**src/rtl/cache_retire_tracker.sv**
```systemverilog
// Per-entry INVALID -> VALID -> RETIRED -> INVALID lifecycle tracker with a retire
// deadline, a registered single-cycle error report and a saturating error count.
module cache_retire_tracker #(
    parameter int DEPTH   = 4,
    parameter int AW      = $clog2(DEPTH),
    parameter int TIMEOUT = 16,
    parameter int CNTW    = 8
) (
    input  logic              clk,
    input  logic              reset,
    input  logic              fill_en,
    input  logic [AW-1:0]     fill_addr,
    input  logic              retire_en,
    input  logic [AW-1:0]     retire_addr,
    input  logic              inval_en,
    input  logic [AW-1:0]     inval_addr,
    output logic [DEPTH-1:0]  valid_vec,
    output logic [DEPTH-1:0]  retired_vec,
    output logic              err_valid,
    output logic [2:0]        err_code,
    output logic [AW-1:0]     err_addr,
    output logic [CNTW-1:0]   err_count
);

    localparam int TW = $clog2(TIMEOUT + 1);
    localparam logic [TW-1:0] LAST_CNT = TW'(TIMEOUT - 1);

    localparam logic [2:0] ERR_NONE              = 3'd0;
    localparam logic [2:0] ERR_FILL_BUSY         = 3'd1;
    localparam logic [2:0] ERR_RETIRE_NOT_VALID  = 3'd2;
    localparam logic [2:0] ERR_INVAL_NOT_RETIRED = 3'd3;
    localparam logic [2:0] ERR_TIMEOUT           = 3'd4;
    localparam logic [2:0] ERR_BAD_ADDR          = 3'd5;

    typedef enum logic [1:0] {
        ST_INVALID = 2'b00,
        ST_VALID   = 2'b01,
        ST_RETIRED = 2'b10
    } entry_state_e;

    entry_state_e       state_q [DEPTH];
    entry_state_e       state_d [DEPTH];
    logic [TW-1:0]      cnt_q   [DEPTH];
    logic [TW-1:0]      cnt_d   [DEPTH];

    logic [DEPTH-1:0]   fill_err;
    logic [DEPTH-1:0]   retire_err;
    logic [DEPTH-1:0]   inval_err;
    logic [DEPTH-1:0]   timeout_err;
    logic [DEPTH-1:0]   valid_d;
    logic [DEPTH-1:0]   retired_d;

    logic [2:0]         err_code_d;
    logic [AW-1:0]      err_addr_d;

    function automatic logic in_range(input logic [AW-1:0] a);
        return 32'(a) < DEPTH;
    endfunction

    function automatic logic [AW-1:0] lowest(input logic [DEPTH-1:0] v);
        logic [AW-1:0] r;
        r = '0;
        for (int i = DEPTH - 1; i >= 0; i--) begin
            if (v[i]) begin
                r = AW'(i);
            end
        end
        return r;
    endfunction

    // Same-address commands chain fill -> retire -> inval on a working copy of the
    // entry state; the deadline only fires if the entry was and still is VALID.
    always_comb begin
        entry_state_e s;
        logic         was_valid;
        logic         hit_f;
        logic         hit_r;
        logic         hit_i;

        fill_err    = '0;
        retire_err  = '0;
        inval_err   = '0;
        timeout_err = '0;
        valid_d     = '0;
        retired_d   = '0;

        for (int i = 0; i < DEPTH; i++) begin
            hit_f = fill_en   && (fill_addr   == AW'(i));
            hit_r = retire_en && (retire_addr == AW'(i));
            hit_i = inval_en  && (inval_addr  == AW'(i));

            case (state_q[i])
                ST_VALID:   s = ST_VALID;
                ST_RETIRED: s = ST_RETIRED;
                default:    s = ST_INVALID;
            endcase
            was_valid = (s == ST_VALID);

            if (hit_f) begin
                if (s == ST_INVALID) s = ST_VALID;
                else                 fill_err[i] = 1'b1;
            end
            if (hit_r) begin
                if (s == ST_VALID) s = ST_RETIRED;
                else               retire_err[i] = 1'b1;
            end
            if (hit_i) begin
                if (s == ST_RETIRED) s = ST_INVALID;
                else                 inval_err[i] = 1'b1;
            end

            cnt_d[i] = '0;
            if (was_valid && (s == ST_VALID)) begin
                if (cnt_q[i] == LAST_CNT) begin
                    s              = ST_RETIRED;
                    timeout_err[i] = 1'b1;
                end else begin
                    cnt_d[i] = cnt_q[i] + 1'b1;
                end
            end

            state_d[i]   = s;
            valid_d[i]   = (s == ST_VALID);
            retired_d[i] = (s == ST_RETIRED);
        end
    end

    always_comb begin
        logic          bad_hit;
        logic [AW-1:0] bad_addr;

        bad_hit  = 1'b0;
        bad_addr = '1;
        if (fill_en && !in_range(fill_addr)) begin
            bad_hit = 1'b1;
            if (fill_addr < bad_addr) bad_addr = fill_addr;
        end
        if (retire_en && !in_range(retire_addr)) begin
            bad_hit = 1'b1;
            if (retire_addr < bad_addr) bad_addr = retire_addr;
        end
        if (inval_en && !in_range(inval_addr)) begin
            bad_hit = 1'b1;
            if (inval_addr < bad_addr) bad_addr = inval_addr;
        end

        err_code_d = ERR_NONE;
        err_addr_d = '0;
        if (bad_hit) begin
            err_code_d = ERR_BAD_ADDR;
            err_addr_d = bad_addr;
        end else if (|timeout_err) begin
            err_code_d = ERR_TIMEOUT;
            err_addr_d = lowest(timeout_err);
        end else if (|inval_err) begin
            err_code_d = ERR_INVAL_NOT_RETIRED;
            err_addr_d = lowest(inval_err);
        end else if (|retire_err) begin
            err_code_d = ERR_RETIRE_NOT_VALID;
            err_addr_d = lowest(retire_err);
        end else if (|fill_err) begin
            err_code_d = ERR_FILL_BUSY;
            err_addr_d = lowest(fill_err);
        end
    end

    always_ff @(posedge clk or posedge reset) begin
        if (reset) begin
            for (int i = 0; i < DEPTH; i++) begin
                state_q[i] <= ST_INVALID;
                cnt_q[i]   <= '0;
            end
        end else begin
            for (int i = 0; i < DEPTH; i++) begin
                state_q[i] <= state_d[i];
                cnt_q[i]   <= cnt_d[i];
            end
        end
    end

    always_ff @(posedge clk or posedge reset) begin
        if (reset) begin
            valid_vec   <= '0;
            retired_vec <= '0;
            err_valid   <= 1'b0;
            err_code    <= ERR_NONE;
            err_addr    <= '0;
            err_count   <= '0;
        end else begin
            valid_vec   <= valid_d;
            retired_vec <= retired_d;
            err_valid   <= (err_code_d != ERR_NONE);
            err_code    <= err_code_d;
            err_addr    <= err_addr_d;
            if ((err_code_d != ERR_NONE) && (err_count != '1)) begin
                err_count <= err_count + 1'b1;
            end
        end
    end

endmodule

```
**config.mk**
```make
export PLATFORM = ihp-sg13g2
export DESIGN_NAME = cache_retire_tracker
export DESIGN_NICKNAME = d
export VERILOG_FILES = /design/src/rtl/cache_retire_tracker.sv
export SDC_FILE = /design/constraint.sdc
export NUM_CORES = 1
export LEC_CHECK = 0
export BUFFER_PORTS_ARGS = -buffer_cell sg13g2_buf_1
export CELL_PAD_IN_SITES_DETAIL_PLACEMENT = 0
export CELL_PAD_IN_SITES_GLOBAL_PLACEMENT = 1
export CORE_ASPECT_RATIO = 0.5
export CORE_MARGIN = 22
export CORE_UTILIZATION = 45
export CTS_CLUSTER_DIAMETER = 150
export DETAILED_ROUTE_END_ITERATION = 10
export PLACE_DENSITY_LB_ADDON = 0.3
export SETUP_SLACK_MARGIN = 0.4
export SYNTH_ARGS = -nofsm -noshare
export SYNTH_HDL_FRONTEND = slang
export SYNTH_SLANG_ARGS = --single-unit
```
**constraint.sdc**
```tcl
create_clock -name clk -period 1.8 [get_ports clk]
set_input_delay 0.27 -clock clk [delete_from_list [all_inputs] [get_ports clk]]
set_output_delay 0.27 -clock clk [all_outputs]
set_load 0.03 [all_outputs]
```
==> results.yml, run 1 <==
sta:
  skew_ns: 0.00505
  worst_slew_pin_slew_ns: 0.223
  fin_tns_setup_ns: 0
  post-route-min-period_ns: 1.44
  relSlewSlack_pct: 91.1
  drv_fanout: 0
  finalCritPeriodShare_pct: 79.9
  rsz0062_at_grt: "true"
  setup_violations: 0
  hold_violations: 0
  drv_slew: 0
  fmax_ghz: 0.695
global_routing:
  globalRoute.totalOverflow: 0
  first_global_vias: 2011
  busiest_layer: "Metal2"
  grt_pass1_wl_mm: 12.3
  grt_util_all_layers_pct: 5.54
  use_metal4_pct: 0.141
  grt_antenna_before_repair: 0
  grt_max_degree: 9
  grtUsagemetal3_pct: 8.74
  use_metal2_pct: 13.9
floorplan:
  io_pins: 33
  n_tap_cell: 0
  rows: 17
  fp.dieW_um: 176
  initial_core_util_pct: 46.3
  dieArea_um2: 19400
  coreArea_um2: 8480
  fp.dieH_um: 110
synthesis:
  syn_inst: 230
  ys.flop_type: "dfrbpq_1"
  yosys.cell_types.count: 31
  syn_nets: 241
  ys_ff_latch: 42
  syn_avg_cell_area_um2: 17.1
  seq_area_frac_synth_pct: 52.4
  syn_area_um2: 3930
  yosysWarnings: 1
power:
  peakVddDrop_mv: 5.60
  powerDensity_nw_per_um2: 545
  p_leak_nw: 244
clock_network:
  ctsRootBufferMaster: "buf_4"
  cts.sinks: 42
  htree_num_levels: 3
  tritoncts: "built"
  clk_path_buf_depth: 2
  numCtsBuffers: 9
  clock_latency_ns: 0.22
  hold_buffers: 0
  clk_pin_slew_ns: 0.05
worst_setup_path:
  crit_path_max_fanout: 5
  startpoint: "retired_vec[1]"
  rrSetupSlack_ns: 0.36
  crit_required_ns: 1.91
  crit_arrival_ns: 1.55
  reg2reg_from: "retired_vec[1]"
  path_class: "flop to flop"
  start_kind: "flop"
  end_kind: "flop"
drt:
  first_pass_iters: 4
  routed_wl_mm: 7.60
  postRouteAntennaNets: 0
  vias: 2003
  drt_iter0_drc: 127
  drcViolationCount: 0
  vias_per_cell: 5.96
  wire_per_inst_um: 22.6
placed_design:
  hpwlAfterDp_mm: 5.35
  dpl-instance-area_um2: 4250
  portBuffers: 32
  place_congestion: 0.496
  place_inst: 278
finish:
  mostFrequentLayoutCell: "buf_1"
  finalNonFillerCells: 336
  diodes: 0
  layout.nets: 343
  final_cell_area_um2: 4900
  layout_common_cells: "buf_1, dfrbpq_1, nor2_1, nand2_1, inv_1"
  layout-drive-gt1-share_pct: 13.1
  area_growth_pct: 24.8
run:
  cap_violations: 0
status:
  status: "finished clean"
min_path:
  hold_start: "cnt_q[14]"
  hold_class: "flop to flop"
worst max-delay path, stage by stage, from the launching register on:
cell and delay (ns):
dfrbpq_2 0.21, xnor2_1 0.12, a22oi_1 0.12, buf_1 0.10, buf_1 0.07, buf_1 0.07, buf_1 0.07, buf_1 0.06
buf_1 0.06, buf_1 0.06, buf_1 0.07, buf_1 0.07, buf_1 0.07, buf_2 0.07, a21o_1 0.09
synthesized netlist by cell type, types with 4 or more instances:
cell      number  area, µm²
nand3_1       13        118
xnor2_1        8        116
nand2_1       20        145
nand4_1        7       76.2
and3_1         5       63.5
a21o_1         5       63.5
nor2b_1        6       54.4
nand3b_1       4       50.8
nand2b_1      12        109
xor2_1         7        102
mux2_1         5       90.7
a21oi_1        8       72.6
nor2_1        30        218
o21ai_1       14        127
inv_1         10       54.4
nor3_1         9       81.6
dfrbpq_1      42       2060
state kept, by name, indices dropped and copies added (netlist names):
register / cells
cnt_q: 20
err_count: 8
retired_vec: 4
state_q: 4
err_code: 3
err_addr: 2
err_valid: 1
repair_timing:
action,in CTS,in global routing
pin swaps,13,24
resized for setup,6,30
setup endpoints to repair,9,12
setup buffers,28,15
per-stage QoR:
step	total power [mW]	hold slack, ns	setup slack [ns]	util (%)
2_1_floorplan	2.03	0.258	0.297	-
3_3_place_gp	2.19	0.270	0.110	50.1
3_5_place_dp	2.20	0.274	0.0310	50.1
4_1_cts	2.64	0.273	0.394	55.0
5_1_grt	2.80	0.275	0.256	57.8
6_report	2.67	0.285	0.362	57.8
layer usage:
metal / wire, µm / vias to the layer above
Metal5: 0 / -
Metal2: 4040 / 898
Metal1: - / 1043
Metal3: 3260 / 62
Metal4: 302 / 0
path summary, 6_finish.rpt:
check,endpoint,depth (start not counted)
hold / removal,cnt_q[14],2
hold reg to reg,cnt_q[14],2
min in group asynchronous,err_valid,2
max in group asynchronous,cnt_q[1],4
setup reg to reg,retired_vec[1],14
setup / recovery,retired_vec[1],14
cell families (layout without fill, tap and decap cells):
group | Yosys count | in the layout | synth area share, %
AO/OA/AOI/OAI | 32 | 32 | 8.36
multiplexers | 6 | 6 | 2.82
XOR/XNOR | 15 | 15 | 5.54
AND/OR/NAND/NOR | 122 | 122 | 28.3
flip-flops | 42 | 42 | 52.4
buffers and inverters | 13 | 119 | 2.59
power breakdown:
group | switching [mW] | internal, mW
sequential | 0.120 | 1.51
clock | 0.210 | 0.194
combinational | 0.368 | 0.275
layout make-up:
class	count	area, µm²
Multi-Input combinational cell	175	1840
Sequential cell	42	2070
Fill cell	475	3580
Clock buffer	9	131
Timing Repair Buffer	94	775
Clock inverter	6	32.7
Inverter	10	54.4
No activity file was read; power rests on OpenSTA's default activity.
==> run 2, diff against run 1 <==
--- a/config.mk
+++ b/config.mk
@@ -10,7 +10,7 @@
 export CELL_PAD_IN_SITES_GLOBAL_PLACEMENT = 1
 export CORE_ASPECT_RATIO = 0.5
 export CORE_MARGIN = 22
-export CORE_UTILIZATION = 45
+export CORE_UTILIZATION = 41
 export CTS_CLUSTER_DIAMETER = 150
 export DETAILED_ROUTE_END_ITERATION = 10
 export PLACE_DENSITY_LB_ADDON = 0.3
==> constraint.sdc (replaced) <==
create_clock -name clk -period 1.3 [get_ports clk]
set_input_delay 0.195 -clock clk [delete_from_list [all_inputs] [get_ports clk]]
set_output_delay 0.195 -clock clk [all_outputs]
set_load 0.03 [all_outputs]
==> results.yml, run 2 (synthesis gave the netlist of run 1 again) <==
status:
  status: "complete, but fails checks"
  violations: "setup timing"
floorplan:
  io_pins: 33
  fp.dieW_um: 182
  fp.dieH_um: 113
  coreArea_um2: 9410
  initial_core_util_pct: 41.8
  n_tap_cell: 0
  rows: 18
  dieArea_um2: 20700
worst_setup_path:
  crit_path_max_fanout: 3
  path_class: "flop to flop"
  start_kind: "flop"
  end_kind: "flop"
  crit_required_ns: 1.41
  crit_arrival_ns: 1.63
clock_network:
  cts.sinks: 42
  hold_buffers: 0
  clk_pin_slew_ns: 0.05
  clock_latency_ns: 0.24
  clk_path_buf_depth: 2
  tritoncts: "built"
  ctsRootBufferMaster: "buf_4"
  numCtsBuffers: 9
  htree_num_levels: 3
finish:
  diodes: 0
  final_cell_area_um2: 5580
  largest_register_ffs: 20
  layout.nets: 415
  layout_common_cells: "buf_1, dfrbpq_1, nor2_1, buf_2, nand2_1"
  mostFrequentLayoutCell: "buf_1"
  layout-drive-gt1-share_pct: 20.3
  top_register: "cnt_q"
  top_regs: "cnt_q (20), err_count (8)"
  area_growth_pct: 42.2
placed_design:
  place_congestion: 0.502
  hpwlAfterDp_mm: 5.77
  dpl-instance-area_um2: 4710
  portBuffers: 32
drt:
  vias: 2173
  vias_per_cell: 5.31
  first_pass_iters: 4
  wire_per_inst_um: 20.1
  wl_metal4_um: 290
  drt_iter0_drc: 142
  routed_wl_mm: 8.21
  postRouteAntennaNets: 0
  wl_metal2_mm: 4.64
  drcViolationCount: 0
  metal3_length_mm: 3.28
global_routing:
  grt_util_all_layers_pct: 5.64
  globalRoute.totalOverflow: 0
  grt_pass1_wl_mm: 13.4
  first_global_vias: 2288
  grt_max_degree: 9
  grt_antenna_before_repair: 0
sta:
  post-route-min-period_ns: 1.52
  drv_slew: 0
  rsz0062_at_grt: "true"
  worst_slew_pin_slew_ns: 0.223
  setup_violations: 11
  finalCritPeriodShare_pct: 117
  relSlewSlack_pct: 91.1
  skew_ns: 0.00927
  fmax_ghz: 0.659
  hold_violations: 0
  drv_fanout: 0
  fin_tns_setup_ns: -1.63
  hold_ws_ns: 0.245
  layout_setup_ws_ns: -0.217
run:
  cap_violations: 0
power:
  peakVddDrop_mv: 5.41
  powerDensity_nw_per_um2: 702
  p_leak_nw: 269
min_path:
  hold_class: "input port to asynchronous set/reset pin"
==> run 2: per-stage QoR <==
step | utilization [%] | std cells | worst slack [ns] | power, mW
2_1_floorplan | - | 230 | -0.128 | 2.82
3_3_place_gp | 50.0 | 330 | -0.278 | 3.11
3_5_place_dp | 50.0 | 330 | -0.362 | 3.14
4_1_cts | 57.1 | 397 | -0.0952 | 3.83
5_1_grt | 59.4 | 409 | -0.306 | 4.10
6_report | 59.4 | 409 | -0.217 | 3.92
==> run 2: worst paths after layout <==
kind | from | endpoint | slack [ns] | depth (start not counted)
hold / removal | reset | cnt_q[15] | 0.25 | 2
max in group asynchronous | reset | cnt_q[8] | 0.74 | 4
hold reg to reg | cnt_q[14] | cnt_q[14] | 0.28 | 2
min in group clk | cnt_q[14] | cnt_q[14] | 0.28 | 2
setup reg to reg | retired_vec[3] | err_addr[1] | -0.22 | 13
setup / recovery | retired_vec[3] | err_addr[1] | -0.22 | 13
==> run 2: power by group <==
group          switching (mW)  internal (mW)  total (mW)
Clock                   0.303          0.277       0.580
Sequential              0.141           2.09        2.23
Combinational           0.587          0.521        1.11
==> run 2: area by class of cell <==
class                   count  area, µm²
clock buffers              10        138
clock inverters             6       32.7
fillers                   518       3820
inverters                  10       65.3
multi-input cells         175       1860
flip-flops and latches     42       2080
repair buffers            166       1410
==> run 2: worst max-delay path, cell delays in order (launching register included) <==
cell and delay, ns:
dfrbpq_2 0.22, buf_2 0.09, xnor2_1 0.10, a22oi_1 0.15
buf_1 0.11, buf_1 0.06, buf_1 0.07, buf_1 0.06
buf_2 0.08, nand2_2 0.05, o21ai_1 0.05, o21ai_1 0.10
a221oi_1 0.16, nor3_1 0.09
==> run 2: timing repair <==
item	in CTS	in global routing
setup endpoints to repair	22	28
pin swaps	23	22
setup buffers	51	12
gates resized for setup	30	34
==> run 2: routing by layer <==
metal / global-route usage, % / up-vias / part of all wire [%]
Metal1: - / 1186 / -
Metal2: 15.3 / 934 / 56
Metal3: 8.29 / 53 / 40
Metal4: 0 / 0 / 3.5
Metal5: 0 / - / 0
==> run 3, diff against run 2 <==
--- a/config.mk
+++ b/config.mk
@@ -14,7 +14,6 @@
 export CTS_CLUSTER_DIAMETER = 150
 export DETAILED_ROUTE_END_ITERATION = 10
 export PLACE_DENSITY_LB_ADDON = 0.3
-export SETUP_SLACK_MARGIN = 0.4
 export SYNTH_ARGS = -nofsm -noshare
 export SYNTH_HDL_FRONTEND = slang
 export SYNTH_SLANG_ARGS = --single-unit
==> results.yml, run 3 (synthesis gave the netlist of run 1 again) <==
clock_network:
  clock_latency_ns: 0.24
  ctsRootBufferMaster: "buf_4"
  clk_pin_slew_ns: 0.05
  cts.sinks: 42
  tritoncts: "built"
  numCtsBuffers: 9
  hold_buffers: 0
  htree_num_levels: 3
  clk_path_buf_depth: 2
worst_setup_path:
  start_kind: "flop"
  crit_path_max_fanout: 8
  crit_slowest_cell: "dfrbpq_2"
  rrSetupSlack_ns: -0.07
  crit_arrival_ns: 1.49
  crit_required_ns: 1.42
  end_kind: "flop"
  critical_path.max_stage_delay_ns: 0.22
  crit_chain: "xnor2_1, o21ai_1, a21oi_2, nor4_2, nand4_1, buf_4, and2_2, mux2_1"
  reg2reg_from: "state_q[6]"
  path_class: "flop to flop"
  rr_worst_depth: 8
  timing.rr.end: "err_count[2]"
global_routing:
  first_global_vias: 2117
  grt_antenna_before_repair: 0
  globalRoute.totalOverflow: 0
  grt_pass1_wl_mm: 12.5
  grt_util_all_layers_pct: 5.27
  grt_max_degree: 9
status:
  status: "complete, but fails checks"
  violations: "setup timing"
sta:
  drv_fanout: 0
  finalCritPeriodShare_pct: 105
  worst_slew_pin_slew_ns: 0.228
  fmax_ghz: 0.731
  post-route-min-period_ns: 1.37
  hold_ws_ns: 0.253
  skew_ns: 0.0117
  hold_violations: 0
  relSlewSlack_pct: 90.9
  layout_setup_ws_ns: -0.0680
  fin_tns_setup_ns: -0.415
  drv_slew: 0
  rsz0062_at_grt: "true"
  setup_violations: 8
finish:
  layout_common_cells: "buf_1, dfrbpq_1, nor2_1, nand2_1, o21ai_1"
  finalNonFillerCells: 363
  final_cell_area_um2: 5010
  top_regs: "cnt_q (20), err_count (8)"
  fillers: 529
  mostFrequentLayoutCell: "buf_1"
  top_register: "cnt_q"
  layout.nets: 370
  largest_register_ffs: 20
  diodes: 0
  layout-drive-gt1-share_pct: 10.5
  area_growth_pct: 27.4
floorplan:
  coreArea_um2: 9410
  fp.dieW_um: 182
  fp.dieH_um: 113
  rows: 18
  dieArea_um2: 20700
  io_pins: 33
  n_tap_cell: 0
  initial_core_util_pct: 41.8
placed_design:
  hpwlAfterDp_mm: 5.75
  preCtsSetupSlack_ns: -0.368
  portBuffers: 32
  place_inst: 333
  place_congestion: 0.502
  dpl-instance-area_um2: 4670
drt:
  drt_iter0_drc: 118
  postRouteAntennaNets: 0
  wire_per_inst_um: 20.6
  wl_metal4_um: 215
  first_pass_iters: 4
  vias: 2060
  vias_per_cell: 5.67
  wl_metal2_mm: 4.03
  metal3_length_mm: 3.22
  drcViolationCount: 0
  routed_wl_mm: 7.46
power:
  p_leak_nw: 298
  peakVddDrop_mv: 8.36
  powerDensity_nw_per_um2: 744
min_path:
  hold_start: "inval_addr[1]"
  whs_path_depth: 3
  hold_class: "input port to flop"
  hold_end: "retired_vec[3]"
run:
  cap_violations: 0
==> run 3: cell types whose count changed in the layout (fill, tap and decap cells not counted), moves of 3 or more <==
cell	delta
buf_8	-5
buf_2	-19
dfrbpq_1	+6
nand2_2	-3
dfrbpq_2	-6
buf_1	-18
nand2_1	+3
buf_4	-3
==> run 3: layer usage <==
layer | GRT usage (%) | share of wire, % | up-vias
Metal5 | 0 | 0 | -
Metal4 | 0 | 2.9 | 0
Metal3 | 8.27 | 43 | 50
Metal2 | 13.6 | 54 | 913
Metal1 | - | - | 1097
==> run 3: layout make-up <==
type                    instances  area, µm²  share of cell area [%]
flip-flops and latches         42       2070                    41.3
multi-input cells             175       1810                    36.1
repair buffers                121        905                    18.1
clock buffers                   9        131                    2.61
inverters                      10       59.9                    1.20
clock inverters                 6       32.7                   0.652
==> run 3: report_power, final <==
part           switching (mW)  internal (mW)
logic                   0.541          0.402
registers               0.132           2.08
clock network           0.298          0.268
==> run 3: worst max-delay path by stage <==
stage                   start           end  slack, ns  cells after the start
6_report           state_q[6]  err_count[2]      -0.07                      8
5_1_grt            state_q[6]  err_count[2]      -0.18                      8
4_1_cts            state_q[0]  err_count[2]      -0.07                      8
3_5_place_dp        retire_en  err_count[2]      -0.37                     10
3_3_place_gp   retire_addr[0]  err_count[2]      -0.33                     10
2_1_floorplan    fill_addr[1]  err_count[4]      -0.13                      9
==> run 3: timing repair <==
action | 4_1_cts | 5_1_grt
endpoints found under the setup margin | 9 | 12
gates resized for setup | 14 | 6
pin swaps | 9 | 13
setup buffers | 7 | 11
==> run 3: worst max-delay path, delay by kind of cell (launching register included) <==
family                 cells  cell delay [ns]
AND/OR/NAND/NOR            3             0.46
flip-flops                 1             0.22
AO/OA/AOI/OAI              2             0.19
buffers and inverters      1             0.14
multiplexers               1             0.13
XOR/XNOR                   1             0.12
==> run 3: per-stage QoR <==
| step | utilization (%) | total power, mW |
|---|---|---|
| CTS | 52.4 | 3.73 |
| detailed placement | 49.7 | 3.13 |
| global placement | 49.7 | 3.11 |
| floorplan | - | 2.81 |
| finish | 53.2 | 3.73 |
| global route | 53.2 | 3.92 |
